<file path="src/rtl/mem_bus_arbiter_pkg.sv">
// Shared types and constants for the memory bus arbiter.
//   state_t   : arbiter FSM states
//   DEF_AW/DW : default address/data widths of the 256x8 memory
//   NREQ_MAX  : largest supported number of masters; sizes the pointer
//   rr_next   : round-robin pointer increment, wrapping at the master count
package mem_bus_arbiter_pkg;

    typedef enum logic {
        IDLE   = 1'b0,
        ACCESS = 1'b1
    } state_t;

    localparam int DEF_AW   = 8;
    localparam int DEF_DW   = 8;
    localparam int NREQ_MAX = 4;
    localparam int PTR_W    = $clog2(NREQ_MAX);

    function automatic logic [PTR_W-1:0] rr_next(input logic [PTR_W-1:0] idx, input int n);
        if (int'(idx) + 1 >= n)
            return '0;
        return idx + PTR_W'(1);
    endfunction

endpackage

</file>
<file path="src/rtl/mem_bus_arbiter_if.sv">
// Master-side bus of the memory arbiter.
//   req/we_i/addr_i/wdata_i : per-master command, master i in slice i
//   gnt                     : one-hot grant, one cycle per transfer
//   rvalid/rdata            : one-hot read strobe and shared read data
//   lock                    : per-master lock request (MEM_BUS_ARBITER_LOCK_EN only)
// Modports: master (requesters / testbench), slave (arbiter).
interface mem_bus_arbiter_if
    import mem_bus_arbiter_pkg::*;
#(
    parameter int NREQ = 2,
    parameter int AW   = DEF_AW,
    parameter int DW   = DEF_DW
);
    logic [NREQ-1:0]    req;
    logic [NREQ-1:0]    we_i;
    logic [NREQ*AW-1:0] addr_i;
    logic [NREQ*DW-1:0] wdata_i;
    logic [NREQ-1:0]    gnt;
    logic [NREQ-1:0]    rvalid;
    logic [DW-1:0]      rdata;
`ifdef MEM_BUS_ARBITER_LOCK_EN
    logic [NREQ-1:0]    lock;

    modport master (output req, we_i, addr_i, wdata_i, lock,
                    input  gnt, rvalid, rdata);
    modport slave  (input  req, we_i, addr_i, wdata_i, lock,
                    output gnt, rvalid, rdata);
`else
    modport master (output req, we_i, addr_i, wdata_i,
                    input  gnt, rvalid, rdata);
    modport slave  (input  req, we_i, addr_i, wdata_i,
                    output gnt, rvalid, rdata);
`endif
endinterface

</file>
<file path="src/rtl/mem_bus_arbiter_rr_pick.sv">
// Combinational round-robin picker: the first requester at or after ptr,
// wrapping modulo NREQ.
//   req     : request vector
//   ptr     : highest-priority index this round
//   win_oh  : one-hot winner
//   win_idx : winner index
//   any     : at least one request present
module mem_bus_arbiter_rr_pick
    import mem_bus_arbiter_pkg::*;
#(
    parameter int NREQ = 2
) (
    input  logic [NREQ-1:0]  req,
    input  logic [PTR_W-1:0] ptr,
    output logic [NREQ-1:0]  win_oh,
    output logic [PTR_W-1:0] win_idx,
    output logic             any
);

    always_comb begin
        int j;
        win_oh  = '0;
        win_idx = '0;
        any     = 1'b0;
        j       = 0;
        for (int i = 0; i < NREQ; i++) begin
            j = int'(ptr) + i;
            if (j >= NREQ)
                j = j - NREQ;
            if (!any && req[j]) begin
                any        = 1'b1;
                win_idx    = PTR_W'(j);
                win_oh[j]  = 1'b1;
            end
        end
    end

endmodule

</file>
<file path="src/rtl/mem_bus_arbiter.sv">
// Round-robin arbiter sharing a single-port synchronous memory between
// NREQ masters; one transfer every two cycles.
//   clk, rst_n          : clock, asynchronous active-low reset
//   bus (slave modport) : master requests, grants, read strobes and data
//   mem_addr/wdata/we   : registered memory command
//   mem_rdata           : registered memory read data, passed to bus.rdata
// Optional: define MEM_BUS_ARBITER_LOCK_EN to add per-master lock, letting
// one master hold the bus across a read-modify-write.
//
// state  | meaning
// IDLE   | arbitrate; a winner's command is registered onto the memory bus
// ACCESS | memory samples the command; requests ignored for this cycle
module mem_bus_arbiter
    import mem_bus_arbiter_pkg::*;
#(
    parameter int NREQ = 2,
    parameter int AW   = DEF_AW,
    parameter int DW   = DEF_DW
) (
    input  logic                 clk,
    input  logic                 rst_n,
    mem_bus_arbiter_if.slave     bus,
    output logic [AW-1:0]        mem_addr,
    output logic [DW-1:0]        mem_wdata,
    output logic                 mem_we,
    input  logic [DW-1:0]        mem_rdata
);

    state_t            state_q, state_d;
    logic [PTR_W-1:0]  ptr_q, ptr_d;
    logic [NREQ-1:0]   gnt_d;
    logic [NREQ-1:0]   rvalid_d;
    logic [AW-1:0]     addr_d;
    logic [DW-1:0]     wdata_d;
    logic              we_d;

    logic [NREQ-1:0]   req_eff;
    logic [NREQ-1:0]   win_oh;
    logic [PTR_W-1:0]  win_idx;
    logic              any_req;

`ifdef MEM_BUS_ARBITER_LOCK_EN
    logic              locked_q, locked_d;
    logic [PTR_W-1:0]  lock_idx_q, lock_idx_d;

    // While locked only the owner is visible to the picker.
    assign req_eff = locked_q ? (bus.req & (NREQ'(1) << lock_idx_q)) : bus.req;
`else
    assign req_eff = bus.req;
`endif

    assign bus.rdata = mem_rdata;

    mem_bus_arbiter_rr_pick #(.NREQ(NREQ)) u_rr_pick (
        .req     (req_eff),
        .ptr     (ptr_q),
        .win_oh  (win_oh),
        .win_idx (win_idx),
        .any     (any_req)
    );

    always_comb begin
        state_d  = state_q;
        ptr_d    = ptr_q;
        gnt_d    = '0;
        rvalid_d = '0;
        we_d     = 1'b0;
        addr_d   = mem_addr;
        wdata_d  = mem_wdata;
`ifdef MEM_BUS_ARBITER_LOCK_EN
        locked_d   = locked_q;
        lock_idx_d = lock_idx_q;
`endif
        case (state_q)
            IDLE: begin
                if (any_req) begin
                    state_d = ACCESS;
                    gnt_d   = win_oh;
                    we_d    = bus.we_i[win_idx];
                    addr_d  = bus.addr_i[win_idx*AW +: AW];
                    wdata_d = bus.wdata_i[win_idx*DW +: DW];
`ifdef MEM_BUS_ARBITER_LOCK_EN
                    // A locking grant keeps the pointer where it is; the
                    // releasing grant advances it past the owner.
                    if (bus.lock[win_idx]) begin
                        locked_d   = 1'b1;
                        lock_idx_d = win_idx;
                    end else begin
                        locked_d = 1'b0;
                        ptr_d    = rr_next(win_idx, NREQ);
                    end
`else
                    ptr_d   = rr_next(win_idx, NREQ);
`endif
                end
            end
            ACCESS: begin
                state_d  = IDLE;
                // The grant register doubles as the read owner.
                rvalid_d = bus.gnt & {NREQ{~mem_we}};
            end
            default: state_d = IDLE;
        endcase
    end

    always_ff @(posedge clk or negedge rst_n) begin
        if (!rst_n) begin
            state_q    <= IDLE;
            ptr_q      <= '0;
            bus.gnt    <= '0;
            bus.rvalid <= '0;
            mem_we     <= 1'b0;
            mem_addr   <= '0;
            mem_wdata  <= '0;
`ifdef MEM_BUS_ARBITER_LOCK_EN
            locked_q   <= 1'b0;
            lock_idx_q <= '0;
`endif
        end else begin
            state_q    <= state_d;
            ptr_q      <= ptr_d;
            bus.gnt    <= gnt_d;
            bus.rvalid <= rvalid_d;
            mem_we     <= we_d;
            mem_addr   <= addr_d;
            mem_wdata  <= wdata_d;
`ifdef MEM_BUS_ARBITER_LOCK_EN
            locked_q   <= locked_d;
            lock_idx_q <= lock_idx_d;
`endif
        end
    end

endmodule
</file>
<file path="src/flat_wrapper.sv">
// flat-port wrapper written by rule: the top's interface ports become plain ports
module mem_bus_arbiter_flat import mem_bus_arbiter_pkg::*;
#(
    parameter int NREQ = 2,
    parameter int AW   = DEF_AW,
    parameter int DW   = DEF_DW
)
  (clk, rst_n, mem_addr, mem_wdata, mem_we, mem_rdata, bus_req, bus_we_i, bus_addr_i, bus_wdata_i, bus_gnt, bus_rvalid, bus_rdata);
  mem_bus_arbiter_if #(.NREQ(NREQ), .AW(AW), .DW(DW)) bus_i ();
  input  logic clk;
  input  logic rst_n;
  output logic [AW-1:0] mem_addr;
  output logic [DW-1:0] mem_wdata;
  output logic mem_we;
  input  logic [DW-1:0] mem_rdata;
  input wire logic [$bits(bus_i.req)-1:0] bus_req;
  input wire logic [$bits(bus_i.we_i)-1:0] bus_we_i;
  input wire logic [$bits(bus_i.addr_i)-1:0] bus_addr_i;
  input wire logic [$bits(bus_i.wdata_i)-1:0] bus_wdata_i;
  output wire logic [$bits(bus_i.gnt)-1:0] bus_gnt;
  output wire logic [$bits(bus_i.rvalid)-1:0] bus_rvalid;
  output wire logic [$bits(bus_i.rdata)-1:0] bus_rdata;
  assign bus_i.req = bus_req;
  assign bus_i.we_i = bus_we_i;
  assign bus_i.addr_i = bus_addr_i;
  assign bus_i.wdata_i = bus_wdata_i;
  assign bus_gnt = bus_i.gnt;
  assign bus_rvalid = bus_i.rvalid;
  assign bus_rdata = bus_i.rdata;
  mem_bus_arbiter #(.NREQ(NREQ), .AW(AW), .DW(DW)) u_core (.clk(clk), .rst_n(rst_n), .bus(bus_i), .mem_addr(mem_addr), .mem_wdata(mem_wdata), .mem_we(mem_we), .mem_rdata(mem_rdata));
endmodule
</file>
<file path="config.mk">
export PLATFORM = asap7
export DESIGN_NAME = mem_bus_arbiter_flat
export DESIGN_NICKNAME = d
export VERILOG_FILES = /design/src/rtl/mem_bus_arbiter_pkg.sv /design/src/rtl/mem_bus_arbiter_if.sv /design/src/rtl/mem_bus_arbiter_rr_pick.sv /design/src/rtl/mem_bus_arbiter.sv /design/src/flat_wrapper.sv
export SDC_FILE = /design/constraint.sdc
export NUM_CORES = 1
export LEC_CHECK = 0
export ABC_AREA = 0
export BUFFER_PORTS_ARGS = -buffer_cell BUFx3_ASAP7_75t_R
export CORE_MARGIN = 1.5
export CORE_UTILIZATION = 40
export CORNER = BC
export CTS_BUF_LIST = BUFx2_ASAP7_75t_R
export CTS_CLUSTER_SIZE = 20
export DETAILED_ROUTE_END_ITERATION = 6
export GPL_TIMING_DRIVEN = 0
export PLACE_DENSITY = 0.74
export SKIP_CTS_REPAIR_TIMING = 1
export SYNTH_ARGS = -nofsm -noshare
export SYNTH_HDL_FRONTEND = slang
export SYNTH_HIERARCHICAL = 1
export SYNTH_MINIMUM_KEEP_SIZE = 0
export SYNTH_SLANG_ARGS = --single-unit
</file>
<file path="constraint.sdc">
# times in ps, capacitances in fF
create_clock -name clk -period 410 [get_ports clk]
set_input_delay 82 -clock clk [delete_from_list [all_inputs] [get_ports clk]]
set_output_delay 82 -clock clk [all_outputs]
set_load 0.5 [all_outputs]
</file>
<file path="asap7_excerpts/config.mk">
# From asap7/config.mk (excerpt)
# The design's config.mk overrides what is set with ?=.
export DONT_USE_CELLS          = *x1p*_ASAP7* *xp*_ASAP7*
export DONT_USE_CELLS          += SDF* ICG*
export PLACE_DENSITY ?= 0.60
export MIN_ROUTING_LAYER       ?= M2
export MIN_CLK_ROUTING_LAYER   ?= M4
export MAX_ROUTING_LAYER       ?= M7
</file>
<file path="asap7_excerpts/tech.lef">
# From asap7/lef/asap7_tech_1x_201209.lef (excerpt)
LAYER M1
  TYPE ROUTING ;
  DIRECTION VERTICAL ;
  PITCH 0.036 ;
  WIDTH 0.018 ;
END M1
LAYER M2
  TYPE ROUTING ;
  DIRECTION HORIZONTAL ;
  WIDTH 0.018 ;
  PITCH 0.045 0.036 ;
END M2
LAYER M3
  TYPE ROUTING ;
  DIRECTION VERTICAL ;
  PITCH 0.036 ;
  WIDTH 0.018 ;
END M3
LAYER M4
  TYPE ROUTING ;
  DIRECTION HORIZONTAL ;
  PITCH 0.048 ;
  WIDTH 0.024 ;
END M4
LAYER M5
  TYPE ROUTING ;
  DIRECTION VERTICAL ;
  PITCH 0.048 ;
  WIDTH 0.024 ;
END M5
LAYER M6
  TYPE ROUTING ;
  DIRECTION HORIZONTAL ;
  PITCH 0.064 ;
  WIDTH 0.032 ;
END M6
LAYER M7
  TYPE ROUTING ;
  DIRECTION VERTICAL ;
  PITCH 0.064 ;
  WIDTH 0.032 ;
  TYPE ROUTING ;
  DIRECTION VERTICAL ;
END M7
# From asap7/lef/asap7sc7p5t_28_R_1x_220121a.lef (excerpt)
SITE asap7sc7p5t
  CLASS CORE ;
  SIZE 0.054 BY 0.270 ;
END asap7sc7p5t
</file>
<file path="asap7_excerpts/setRC.tcl">
# From asap7/setRC.tcl (excerpt)
# Resistance in kohm and capacitance in fF, per um of wire. Final timing uses extracted values instead.
set_layer_rc -layer M2 -resistance 4.62311E-02 -capacitance 1.84542E-01
set_layer_rc -layer M3 -resistance 3.63251E-02 -capacitance 1.53955E-01
set_layer_rc -layer M4 -resistance 2.03083E-02 -capacitance 1.89434E-01
set_layer_rc -layer M5 -resistance 1.93005E-02 -capacitance 1.71593E-01
set_layer_rc -layer M6 -resistance 1.18619E-02 -capacitance 1.76146E-01
set_layer_rc -layer M7 -resistance 1.25311E-02 -capacitance 1.47030E-01
set_wire_rc -signal -resistance 3.23151E-02 -capacitance 1.73323E-01
set_wire_rc -clock -resistance 5.13971E-02 -capacitance 1.44549E-01
</file>
<file path="asap7_excerpts/cells.lib">
/* Excerpt of the cell library that the flow read, with its values unchanged. Cells: for some kinds
   of gate, the type with the most total area after synthesis (run 1). It also covers part of the
   worst setup path after layout (run 1). Some of that path's arcs have their delay table, with only
   the index points near the path's slews and loads. The other tables are samples, cut to their
   first index points. All files have the units and conditions of the first. Everything else is left
   out. */
/* asap7/lib/NLDM/asap7sc7p5t_AO_RVT_FF_nldm_211120.lib.gz */
library (asap7sc7p5t_AO_RVT_FF_nldm_211120) {
  delay_model : table_lookup;
  capacitive_load_unit (1,ff);
  leakage_power_unit : "1pW";
  time_unit : "1ps";
  voltage_unit : "1V";
  input_threshold_pct_fall : 50;
  input_threshold_pct_rise : 50;
  nom_temperature : 0;
  nom_voltage : 0.77;
  output_threshold_pct_fall : 50;
  output_threshold_pct_rise : 50;
  slew_lower_threshold_pct_fall : 10;
  slew_lower_threshold_pct_rise : 10;
  slew_upper_threshold_pct_fall : 90;
  slew_upper_threshold_pct_rise : 90;
  operating_conditions (PVT_0P77V_0C) {
    process : 1;
    temperature : 0;
    voltage : 0.77;
  }
  cell (AOI21x1_ASAP7_75t_R) {
    area : 0.11664;
    leakage_power () {
      value : 80.7926;
    }
    pin (Y) {
      direction : output;
      function : "(!A1 * !B) + (!A2 * !B)";
    }
    pin (A1) {
      direction : input;
      capacitance : 1.23979;
    }
    pin (A2) {
      direction : input;
      capacitance : 1.08977;
    }
    pin (B) {
      direction : input;
      capacitance : 1.24162;
    }
  }
}
/* asap7/lib/NLDM/asap7sc7p5t_INVBUF_RVT_FF_nldm_220122.lib.gz */
library (asap7sc7p5t_INVBUF_RVT_FF_nldm_211120) {
  lu_table_template (delay_template_7x7_x1) {
    variable_1 : input_net_transition;
    variable_2 : total_output_net_capacitance;
  }
  cell (BUFx3_ASAP7_75t_R) {
    area : 0.08748;
    pin (Y) {
      direction : output;
      function : "A";
      timing () {
        related_pin : "A";
        timing_sense : positive_unate;
        timing_type : combinational;
        cell_rise (delay_template_7x7_x1) {
          index_1 ("5, 10, 20, 40");
          index_2 ("1.44, 2.88");
          values ( \
            "11.5991, 13.2707", \
            "13.1278, 14.7776", \
            "15.8255, 17.495", \
            "19.397, 21.1285" \
          );
        }
      }
    }
    pin (A) {
      direction : input;
      capacitance : 0.693513;
    }
  }
  cell (INVx1_ASAP7_75t_R) {
    area : 0.04374;
    pin (Y) {
      direction : output;
      function : "!A";
      timing () {
        related_pin : "A";
        timing_sense : negative_unate;
        timing_type : combinational;
        cell_rise (delay_template_7x7_x1) {
          index_1 ("10, 20, 40");
          index_2 ("0.72, 1.44, 2.88");
          values ( \
            "6.61307, 8.77241, 12.5882", \
            "8.68634, 11.5546, 16.0743", \
            "11.5826, 15.3862, 21.4407" \
          );
        }
      }
    }
    pin (A) {
      direction : input;
      capacitance : 0.683716;
    }
  }
}
/* asap7/lib/NLDM/asap7sc7p5t_OA_RVT_FF_nldm_211120.lib.gz */
library (asap7sc7p5t_OA_RVT_FF_nldm_211120) {
  cell (OAI22x1_ASAP7_75t_R) {
    area : 0.1458;
    leakage_power () {
      value : 120.078;
    }
    pin (Y) {
      direction : output;
      function : "(!A1 * !A2) + (!B1 * !B2)";
    }
    pin (A1) {
      direction : input;
      capacitance : 1.19764;
    }
    pin (A2) {
      direction : input;
      capacitance : 1.33519;
    }
    pin (B1) {
      direction : input;
      capacitance : 1.10439;
    }
    pin (B2) {
      direction : input;
      capacitance : 1.24926;
    }
  }
}
/* asap7/lib/NLDM/asap7sc7p5t_SIMPLE_RVT_FF_nldm_211120.lib.gz */
library (asap7sc7p5t_SIMPLE_RVT_FF_nldm_250407) {
  cell (AND2x2_ASAP7_75t_R) {
    area : 0.08748;
    cell_leakage_power : 91.3895;
    leakage_power () {
      value : 91.3895;
    }
    pin (Y) {
      direction : output;
      function : "(A * B)";
    }
    pin (A) {
      direction : input;
      capacitance : 0.565527;
    }
    pin (B) {
      direction : input;
      capacitance : 0.577011;
    }
  }
}
/* asap7/lib/NLDM/asap7sc7p5t_SEQ_RVT_FF_nldm_220123.lib */
library (asap7sc7p5t_SEQ_RVT_FF_nldm_220123) {
  lu_table_template (delay_template_7x7) {
    variable_1 : input_net_transition;
    variable_2 : total_output_net_capacitance;
  }
  power_lut_template (passive_power_template_7x1) {
    variable_1 : input_transition_time;
  }
  cell (DFFASRHQNx1_ASAP7_75t_R) {
    area : 0.37908;
    leakage_power () {
      value : 190.671;
    }
    pin (QN) {
      direction : output;
      function : "IQN";
      timing () {
        related_pin : "CLK";
        timing_sense : non_unate;
        timing_type : rising_edge;
        cell_fall (delay_template_7x7) {
          index_1 ("20, 40");
          index_2 ("1.44, 2.88, 5.76");
          values ( \
            "44.7739, 51.0991, 60.73", \
            "48.9207, 55.2367, 64.8754" \
          );
        }
      }
    }
    pin (CLK) {
      direction : input;
      capacitance : 0.503152;
      internal_power () {
        when : "(!D * !RESETN * !SETN * !QN)";
        rise_power (passive_power_template_7x1) {
          index_1 ("5, 10");
          values ( \
            "0.3345, 0.32966" \
          );
        }
      }
    }
    pin (D) {
      direction : input;
      capacitance : 0.623429;
    }
    pin (RESETN) {
      direction : input;
      capacitance : 0.802909;
    }
    pin (SETN) {
      direction : input;
      capacitance : 1.16446;
    }
    ff (IQN,IQNN) {
      clear : "!SETN";
      clocked_on : "CLK";
      next_state : "!D";
      preset : "!RESETN";
    }
  }
}
</file>
# Cells and area after synthesis (run 1), for the excerpt's cell types
[synth_cells_by_type]
columns = ["lib_cell", "count", "area_um2"]
rows = [
  ["DFFASRHQNx1", 23, 8.719],
  ["OAI22x1", 16, 2.333],
  ["AOI21x1", 16, 1.866],
  ["AND2x2", 18, 1.575],
  ["INVx1", 24, 1.050],
  ["BUFx3", 1, 0.087],
  ["types not in the excerpt (19)", 33, 3.222],
  ["total", 131, 18.852],
]

# Cell delays on the worst setup path of the routed design (run 1)
# Extracted parasitics: loads include the wires, and delays are computed at the effective capacitance, not at the whole load.
[layout_launch]
kind = "flip-flop to output port"
launch_clock_arrival_ps = 34.7
[layout_path_arcs]
columns = ["lib_cell", "arc", "edges", "wire_delay_in_ps", "input_transition_ps", "fanout", "load_cap_fF", "cell_delay_ps", "t_out_ps"]
rows = [
  ["DFFASRHQNx1", "CLK->QN", "rise->fall", 0.0, 27.0, 2, 2.22, 49.5, 84.1],
  ["INVx1", "A->Y", "fall->rise", 0.3, 24.0, 1, 0.92, 10.1, 94.6],
  ["BUFx3", "A->Y", "rise->rise", 0.1, 11.9, 1, 0.93, 13.0, 107.7],
]
[layout_capture]
t_arrival_ps = 107.8
required_time_ps = 328.0
path_slack_ps = 220.2

==> metrics.md, run 1 <==
| Metric | Value |
|---|---|
| Status | `completed` |
| CP top delay family | `flip-flops` |
| Nets@finish | `271` |
| M3 Usage GRT | `0.09593` |
| GRT M4 Usage | `0.03287` |
| Most frequent cells after synthesis | `INVx1, DFFASRHQNx1, AND2x2` |
| Shortest period the worst path allows | `189.8 ps` |
| CTS buffer count | `3` |
| Die Area | `97.32 µm²` |
| Die Span X | `9.865 µm` |
| CP bufs+invs | `2` |
| I/O Buffers | `66` |
| Yosys top cell area share | `0.4625` |
| Clock slew at reported path FFs | `27 ps` |
| Pwr Density | `8789 nW/µm²` |
| Clock sink total | `23` |
| GRT Total Usage | `0.05387` |
| Worst R2R Setup Slack | `235 ps` |
| Period utilisation layout | `0.4629` |
| Final setup vio count | `0` |
| Initial Util | `0.4276` |
| Largest cells by area after synthesis | `DFFASRHQNx1, OAI22x1, AOI21x1` |
| DR pass1 iterations | `4` |
| GRT Max-Usage Layer | `M2` |
| Top Ports | `75` |
| Routability Congestion | `0.4962` |
| Root Buffer | `BUFx2` |
| RSZ-0062 raised after global routing | `false` |
| Fin Clk Skew | `2.086 ps` |
| Vias per inst | `5.250` |
| Worst slew margin | `0.8350` |
| M2 Use GR | `0.1086` |
| Hold Vio Cnt, Final | `0` |
| Setup WS post-layout | `220.2 ps` |
| Max incr delay on CP | `49 ps` |
| CP cell instances | `INVx1, BUFx3` |
| Mapped Cells | `131` |
| Critical path data required time | `328 ps` |
| Bufs on Longest Clock Path | `2` |
| Gr ovfl total | `0` |
| Leak Pwr | `0.01338 µW` |
| Setup TNS | `0 ps` |
| Via count | `1428` |
| Synth cell types | `25` |
| Data arrival, critical path | `108 ps` |
| Chip height | `9.865 µm` |
| Yosys warnings | `34` |
| Most numerous cell in the Yosys netlist | `INVx1` |
| Syn Area/Cell | `0.1439 µm²` |
| Drt wl/cell | `1.555 µm` |
| Largest area contributor in the netlist | `DFFASRHQNx1` |
| Hpwl dp | `361.7 µm` |
| Vias in the first global route | `1398` |
| Flops & latches, synth | `23` |
| CTS tree | `built` |
| Ratio of cells with drive above 1 in the final layout | `0.5045` |
| Peak supply drop | `1.967 mV` |
| Core Area | `44.09 µm²` |
| Slew @ Worst Pin | `52.79 ps` |
| Crit end category | `primary output` |
| Antenna-violating nets left | `0` |
| HP Class | `flop to flop` |
| CP Launch Type | `flop` |
| CP Max Fanout | `2` |
| Max Cap Viol | `0` |
| DRC | `0` |
| H-tree depth | `1` |
| Setup slack at placement | `192.9 ps` |
| FMAX | `5.269 GHz` |
| Pins Over Slew Limit | `0` |
| Post-synthesis async set-or-reset flop share | `1.000` |
| Sequential share of the synthesized area | `0.4625` |
| Routed WL | `423 µm` |
| Pin count of the biggest net entering global routing | `24` |
| Ys flop type | `DFFASRHQNx1` |
| Critical path class | `flop to primary output` |
| Area Overhead vs Synth | `44.93%` |
| Clock latency on the worst-skew pair | `34 ps` |
| ANT cells | `0` |
| 1st-iter DRT viols | `21` |
| Std cell rows | `24` |
| Critical path's slowest cell | `DFFASRHQNx1` |
| First-pass GRT wire length | `680 µm` |
| Synth Cell Area | `18.85 µm²` |
[through the flow]
stage	total power [µW]	instance area [µm²]	utilization	hold WS, ps	instances
2_1_floorplan	161.6	19.86	-	36.81	154
3_3_place_gp	205.5	27.03	0.6131	38.12	268
3_5_place_dp	206.3	27.03	0.6131	38.38	268
4_1_cts	242.6	27.32	0.6197	38.67	272
5_1_grt	249.9	27.32	0.6197	39.02	272
6_report	240.1	27.32	0.6197	38.57	272
[cell type report]
cell class | count | area, µm²
flip-flops and latches | 23 | 8.719
tie cells | 25 | 1.094
fillers | 249 | 16.77
multi-input cells | 64 | 7.217
plain buffers | 15 | 1.560
well taps | 48 | 1.400
repair buffers | 66 | 5.774
clock buffers | 4 | 0.2916
inverters | 27 | 1.268
[power breakdown]
| part | total, µW | leakage (µW) | internal, µW | switching, µW |
|---|---|---|---|---|
| clock network | 37.5 | 0.000174 | 13.1 | 24.4 |
| registers | 99.6 | 0.00257 | 87.4 | 12.2 |
| logic | 103 | 0.0106 | 58.1 | 44.9 |
[placed cells by master (no fill, tap or decap), types with 3 or more instances in the layout]
master	instances
BUFx3	67
OAI22x1	16
DFFASRHQNx1	23
BUFx6f	3
AOI21x1	16
INVx1	24
BUFx2	13
TIEHIx1	23
AND3x1	4
AND2x2	18
[layer usage]
layer	routed length, µm	vias up
M7	0	-
M5	34	0
M2	162	731
M6	0	0
M3	178	89
M1	-	568
M4	47	40
[flip-flops by register name (all words and copies together) (netlist names)]
| name | count |
|---|---|
| u_core/mem_addr | 8 |
| u_core/state_q | 1 |
| u_core/bus.rvalid | 2 |
| u_core/mem_we | 1 |
| u_core/mem_wdata | 8 |
| u_core/ptr_q | 1 |
| u_core/bus.gnt | 2 |
[kinds of logic (layout without fill, tap and decap cells)]
kind of cell           after synthesis  count (layout)  share of synthesized area
and+or+nand+nor                     28              28                     0.1384
AOI/OAI and AO/OA                   36              36                     0.2444
DFF                                 23              23                     0.4625
buffers and inverters               42             112                     0.1500
other                                2              25                   0.004640
[worst register-to-register path: stages, from the launching register on]
cell	delay (ps)
DFFASRHQNx1	48
INVx1	12
OA21x2	21
BUFx6f	16
INVx4	14
BUFx4f	24
AOI21x1	15
OAI22x1	12
[final timing paths]
path / endpoint / start / cells past startpoint
max in group asynchronous: u_core/mem_wdata[1] / rst_n / 1
hold / removal: u_core/mem_wdata[3] / u_core/mem_wdata[3] / 1
min in group asynchronous: u_core/mem_addr[0] / rst_n / 1
hold reg to reg: u_core/mem_wdata[3] / u_core/mem_wdata[3] / 1
setup / recovery: mem_addr[5] / u_core/mem_addr[5] / 2
setup reg to reg: u_core/mem_wdata[6] / u_core/ptr_q[0] / 7
Power figures use the tool's default switching activity.
==> run 2: changes to the inputs <==
PLACE_DENSITY = 0.77   (was 0.74)
clock period = 160 ps   (was 410 ps; I/O delays follow)
==> run 2 against run 1 <==
The flow now finishes with violations (setup timing); combinational power rose to 2.8 times the previous value; critical path type is now flop to flop; worst setup slack got worse by 220 ps; die area did not move; via count rose by 2.2%; power rose to 2.7 times the previous value; global-route usage rose by 0.071 points; highest routed layer unchanged; critical endpoint is now u_core/mem_addr[6]; wire length rose by 4.0%; critical path depth rose by 5; clock skew rose by 1.0 ps; sequential cell count did not move; register-to-register slack got worse by 240 ps; worst hold slack got worse by 32 ps.
==> metrics.md, run 2 (synthesis results as in run 1) <==
| Metric | Value |
|---|---|
| Status | `finished, violations left` |
| Failing checks | `setup timing` |
| Peak supply drop | `5.050 mV` |
| Vias in the first global route | `1444` |
| DRC | `0` |
| Root Buffer | `BUFx2` |
| First-pass GRT wire length | `689 µm` |
| Routed WL | `440 µm` |
| Crit end category | `flop` |
| Leak Pwr | `0.01483 µW` |
| Most common cell after layout, fill and taps aside | `BUFx3` |
| Pins Over Slew Limit | `0` |
| Hold Vio Cnt, Final | `0` |
| Shortest period the worst path allows | `164.4 ps` |
| CP bufs+invs | `3` |
| Via count | `1460` |
| Cell repeated most along the worst path | `BUFx6f` |
| 1st-iter DRT viols | `20` |
| Top Ports | `75` |
| HP Class | `input port to flop` |
| Worst slew margin | `0.8320` |
| Vias per inst | `5.271` |
| Bufs on Longest Clock Path | `2` |
| GRT Total Usage | `0.05458` |
| CP Launch Type | `flop` |
| Worst R2R Setup Slack | `-4 ps` |
| FMAX | `6.082 GHz` |
| Gr ovfl total | `0` |
| CP cell instances | `INVx1, OA21x2, BUFx6f, BUFx6f, AND2x2, AOI21x1, OAI22x1` |
| Area Overhead vs Synth | `51.66%` |
| Ratio of cells with drive above 1 in the final layout | `0.5153` |
| Die Area | `97.32 µm²` |
| Core Area | `44.09 µm²` |
| CP Capture Point | `u_core/mem_addr[6]` |
| Die Span X | `9.865 µm` |
| Hpwl dp | `361 µm` |
| I/O Buffers | `66` |
| Nets@finish | `276` |
| Max Cap Viol | `0` |
| CP Max Fanout | `6` |
| Critical path data required time | `182 ps` |
| Drt wl/cell | `1.588 µm` |
| H-tree depth | `1` |
| CTS tree | `built` |
| Hold WS | `6.375 ps` |
| Pwr Density | `22500 nW/µm²` |
| Period utilisation layout | `1.028` |
| Clock latency on the worst-skew pair | `35 ps` |
| Data arrival, critical path | `186 ps` |
| Final Cell Area | `28.59 µm²` |
| Final setup vio count | `14` |
| Antenna-violating nets left | `0` |
| Placement Cell Area | `27.03 µm²` |
| CTS buffer count | `3` |
| Setup crit start | `u_core/ptr_q[0]` |
| Commonest non-fill, non-tap cells in the layout | `BUFx3, INVx1, DFFASRHQNx1, TIEHIx1` |
| # fillers | `247` |
| Critical path depth | `7` |
| Chip height | `9.865 µm` |
| Critical path class | `flop to flop` |
| Largest regs | `u_core/mem_addr: 8 flops, u_core/mem_wdata: 8 flops` |
| DR pass1 iterations | `2` |
| RSZ-0062 raised after global routing | `true` |
| Max incr delay on CP | `48 ps` |
| Slew @ Worst Pin | `53.77 ps` |
| Multi-input logic area | `7.509 µm²` |
| Initial Util | `0.4276` |
| Routability Congestion | `0.5051` |
| Reg area | `8.719 µm²` |
| CP top delay family | `flip-flops` |
| Fin Clk Skew | `3.125 ps` |
| Pin count of the biggest net entering global routing | `24` |
| ANT cells | `0` |
| Setup WS post-layout | `-4.420 ps` |
| Critical path's slowest cell | `DFFASRHQNx1` |
| Clock slew at reported path FFs | `28 ps` |
| RR Startpoint | `u_core/ptr_q[0]` |
| RR Endpoint | `u_core/mem_addr[6]` |
| Clock sink total | `23` |
| Worst Reg-to-Reg Cells | `7` |
| Std cell rows | `24` |
==> run 2: cell count changes in the layout (fill, tap and decap cells not counted), sizes merged <==
cell  delta
BUF      +5
==> run 2: metrics by stage <==
| stage | total power, µW | cells | utilization | setup WS (ps) | TNS (ps) |
|---|---|---|---|---|---|
| floorplan | 414.1 | 154 | - | 0.1036 | 0 |
| global placement | 526.0 | 268 | 0.6131 | -10.95 | -104.0 |
| detailed placement | 528.4 | 268 | 0.6131 | -11.60 | -107.9 |
| CTS | 622.0 | 272 | 0.6197 | -16.84 | -155.3 |
| global route | 668.3 | 277 | 0.6485 | -7.394 | -91.32 |
| finish | 643.2 | 277 | 0.6485 | -4.420 | -34.25 |
==> run 2: tightest hold or removal path, delay by kind of cell <==
family                 cells  cell delay [ps]
AOI/OAI and AO/OA          2               15
buffers and inverters      1               10
==> run 2: report_power, final <==
group	leakage [µW]	total, µW	internal (µW)	switching (µW)
clock	0.000174	97.0	33.6	63.4
sequential	0.00257	255	224	31.0
combinational	0.0121	291	168	123
==> run 2: how the worst min path moves through the flow <==
stage             startpoint                  end  slack, ps  depth (start not counted)
2_1_floorplan          rst_n    u_core/bus.gnt[0]         15                          0
3_3_place_gp           rst_n  u_core/mem_wdata[7]         37                          1
3_5_place_dp           rst_n  u_core/mem_wdata[7]         38                          1
4_1_cts                rst_n  u_core/mem_wdata[7]         -2                          1
5_1_grt        bus_addr_i[6]   u_core/mem_addr[6]          4                          3
6_report       bus_addr_i[4]   u_core/mem_addr[4]          6                          3
==> run 2: per-layer routing <==
layer,GRT usage,vias up,share of wire,wire [µm]
M1,-,578,-,-
M2,0.1207,750,0.39,171
M3,0.08962,104,0.39,173
M4,0.03944,28,0.15,68
M5,0.02125,0,0.061,27
M6,0,0,0,0
M7,0,-,0,0
==> run 2: layout make-up <==
cell class	count	share of cell area
Timing Repair Buffer	71	0.2228
Clock buffer	4	0.01020
Tie cell	25	0.03825
Buffer	15	0.06578
Multi-Input combinational cell	64	0.2626
Sequential cell	23	0.3049
Inverter	27	0.04640
Tap cell	48	0.04895
==> run 3: changes to the inputs <==
GPL_TIMING_DRIVEN = 1   (was 0)
PLACE_DENSITY = 0.74   (was 0.77)
clock period = 180 ps   (was 160 ps; I/O delays follow)
==> run 3 against run 2 <==
The run now ends clean; register-to-register slack improved by 22 ps; sequential power fell by 11%; combinational power fell by 27%.
==> metrics.md, run 3 (synthesis results as in run 1) <==
| Metric | Value |
|---|---|
| Period utilisation layout | `0.9024` |
| Chip height | `9.865 µm` |
| DR pass1 iterations | `2` |
| CTS tree | `built` |
| Gr ovfl total | `0` |
| Slew @ Worst Pin | `70.80 ps` |
| Peak supply drop | `4.402 mV` |
| CP Launch Type | `flop` |
| Antenna-violating nets left | `0` |
| ANT cells | `0` |
| Root Buffer | `BUFx2` |
| 1st-iter DRT viols | `21` |
| Max Cap Viol | `0` |
| Pins Over Slew Limit | `0` |
| FMAX | `6.157 GHz` |
| Drt wl/cell | `1.644 µm` |
| Wl on M2 | `157 µm` |
| Vias in the first global route | `1385` |
| Hold Vio Cnt, Final | `0` |
| Die Area | `97.32 µm²` |
| Commonest non-fill, non-tap cells in the layout | `BUFx3, INVx1, DFFASRHQNx1, TIEHIx1, AND2x2` |
| Clock sink total | `23` |
| Initial Util | `0.4276` |
| I/O Buffers | `58` |
| DRC | `0` |
| Clock slew at reported path FFs | `28 ps` |
| CP Max Fanout | `9` |
| Final setup vio count | `0` |
| Top Ports | `75` |
| Hpwl dp | `345.2 µm` |
| # fillers | `236` |
| Via count | `1397` |
| Data arrival, critical path | `186 ps` |
| Critical path class | `flop to flop` |
| HP Class | `input port to flop` |
| Core Area | `44.09 µm²` |
| Largest regs | `u_core/mem_addr: 8 flops, u_core/mem_wdata: 8 flops` |
| Most common cell after layout, fill and taps aside | `BUFx3` |
| Routed WL | `416 µm` |
| M4 wire length | `45 µm` |
| GRT Total Usage | `0.05214` |
| Bufs on Longest Clock Path | `2` |
| Setup TNS | `0 ps` |
| Leak Pwr | `0.01185 µW` |
| Area Overhead vs Synth | `34.73%` |
| Pin count of the biggest net entering global routing | `24` |
| Fin Clk Skew | `2.864 ps` |
| CTS buffer count | `3` |
| Nets@finish | `252` |
| Std cell rows | `24` |
| Crit end category | `flop` |
| Die Span X | `9.865 µm` |
| Ratio of cells with drive above 1 in the final layout | `0.4585` |
| Post-layout util | `0.5761` |
| Routed wl M3 | `180 µm` |
| Routability Congestion | `0.4983` |
| Pwr Density | `20720 nW/µm²` |
| Vias per inst | `5.522` |
| Clock latency on the worst-skew pair | `35 ps` |
| First-pass GRT wire length | `666 µm` |
| Critical path data required time | `203 ps` |
| Shortest period the worst path allows | `162.4 ps` |
| RSZ-0062 raised after global routing | `false` |
| H-tree depth | `1` |
| Worst slew margin | `0.7788` |
| Status | `completed` |
run 3: changes by cell type in the layout (fill, tap and decap cells not counted):
cell / before / now
INVx8: 1 / 0
BUFx2: 14 / 5
BUFx3: 67 / 61
BUFx12f: 3 / 0
AND2x4: 5 / 0
INVx4: 0 / 1
BUFx6f: 6 / 0
AND2x2: 13 / 18
run 3: final cells by class:
class	instances	area [µm²]	share of cell area
clock buffers	4	0.2916	0.01148
inverters	27	1.268	0.04994
multi-input cells	64	7.217	0.2842
flip-flops and latches	23	8.719	0.3433
well taps	48	1.400	0.05511
tie cells	25	1.094	0.04305
repair buffers	62	5.409	0.2130
run 3: final timing paths:
kind | endpoint | slack, ps | from | cells after the start
max in group asynchronous | u_core/ptr_q[0] | 152 | rst_n | 2
min | u_core/mem_wdata[2] | 10 | bus_wdata_i[2] | 3
max reg2reg | u_core/mem_we | 18 | u_core/ptr_q[0] | 6
min reg2reg | u_core/mem_addr[1] | 39 | u_core/mem_addr[1] | 1
max | u_core/mem_we | 18 | u_core/ptr_q[0] | 6
min in group asynchronous | u_core/mem_addr[0] | 12 | rst_n | 2
run 3: metal layers:
layer / vias up / global-route usage / share of wire
M3: 96 / 0.09404 / 0.43
M6: 0 / 0.003289 / 0.0024
M4: 34 / 0.02465 / 0.11
M1: 530 / - / -
M5: 10 / 0.02507 / 0.072
M2: 727 / 0.1112 / 0.38
M7: - / 0 / 0
run 3: power by group:
group	leakage (µW)	internal (µW)	total, µW	switching (µW)
sequential	0.00257	199	228	28.6
clock	0.000174	29.9	86.4	56.6
combinational	0.00911	114	212	97.8
total	0.0119	343	526	183
run 3: critical path, cell delays in order (launching register included):
cell,delay (ps)
DFFASRHQNx1,50
INVx1,15
OA21x2,25
BUFx3,20
AND2x2,15
AO21x1,10
AND2x2,14
run 3: metrics by stage:
stage / std cells / setup WS, ps / hold WS (ps) / power (µW) / instance area [µm²]
floorplan: 154 / 20.10 / 19.10 / 368.1 / 19.86
global placement: 246 / 14.33 / 37.52 / 440.5 / 24.86
detailed placement: 246 / 10.14 / 38.55 / 443.6 / 24.86
CTS: 250 / 5.810 / 1.262 / 527.5 / 25.15
global route: 253 / 11.36 / 8.792 / 546.5 / 25.40
finish: 253 / 17.57 / 10.43 / 526.2 / 25.40
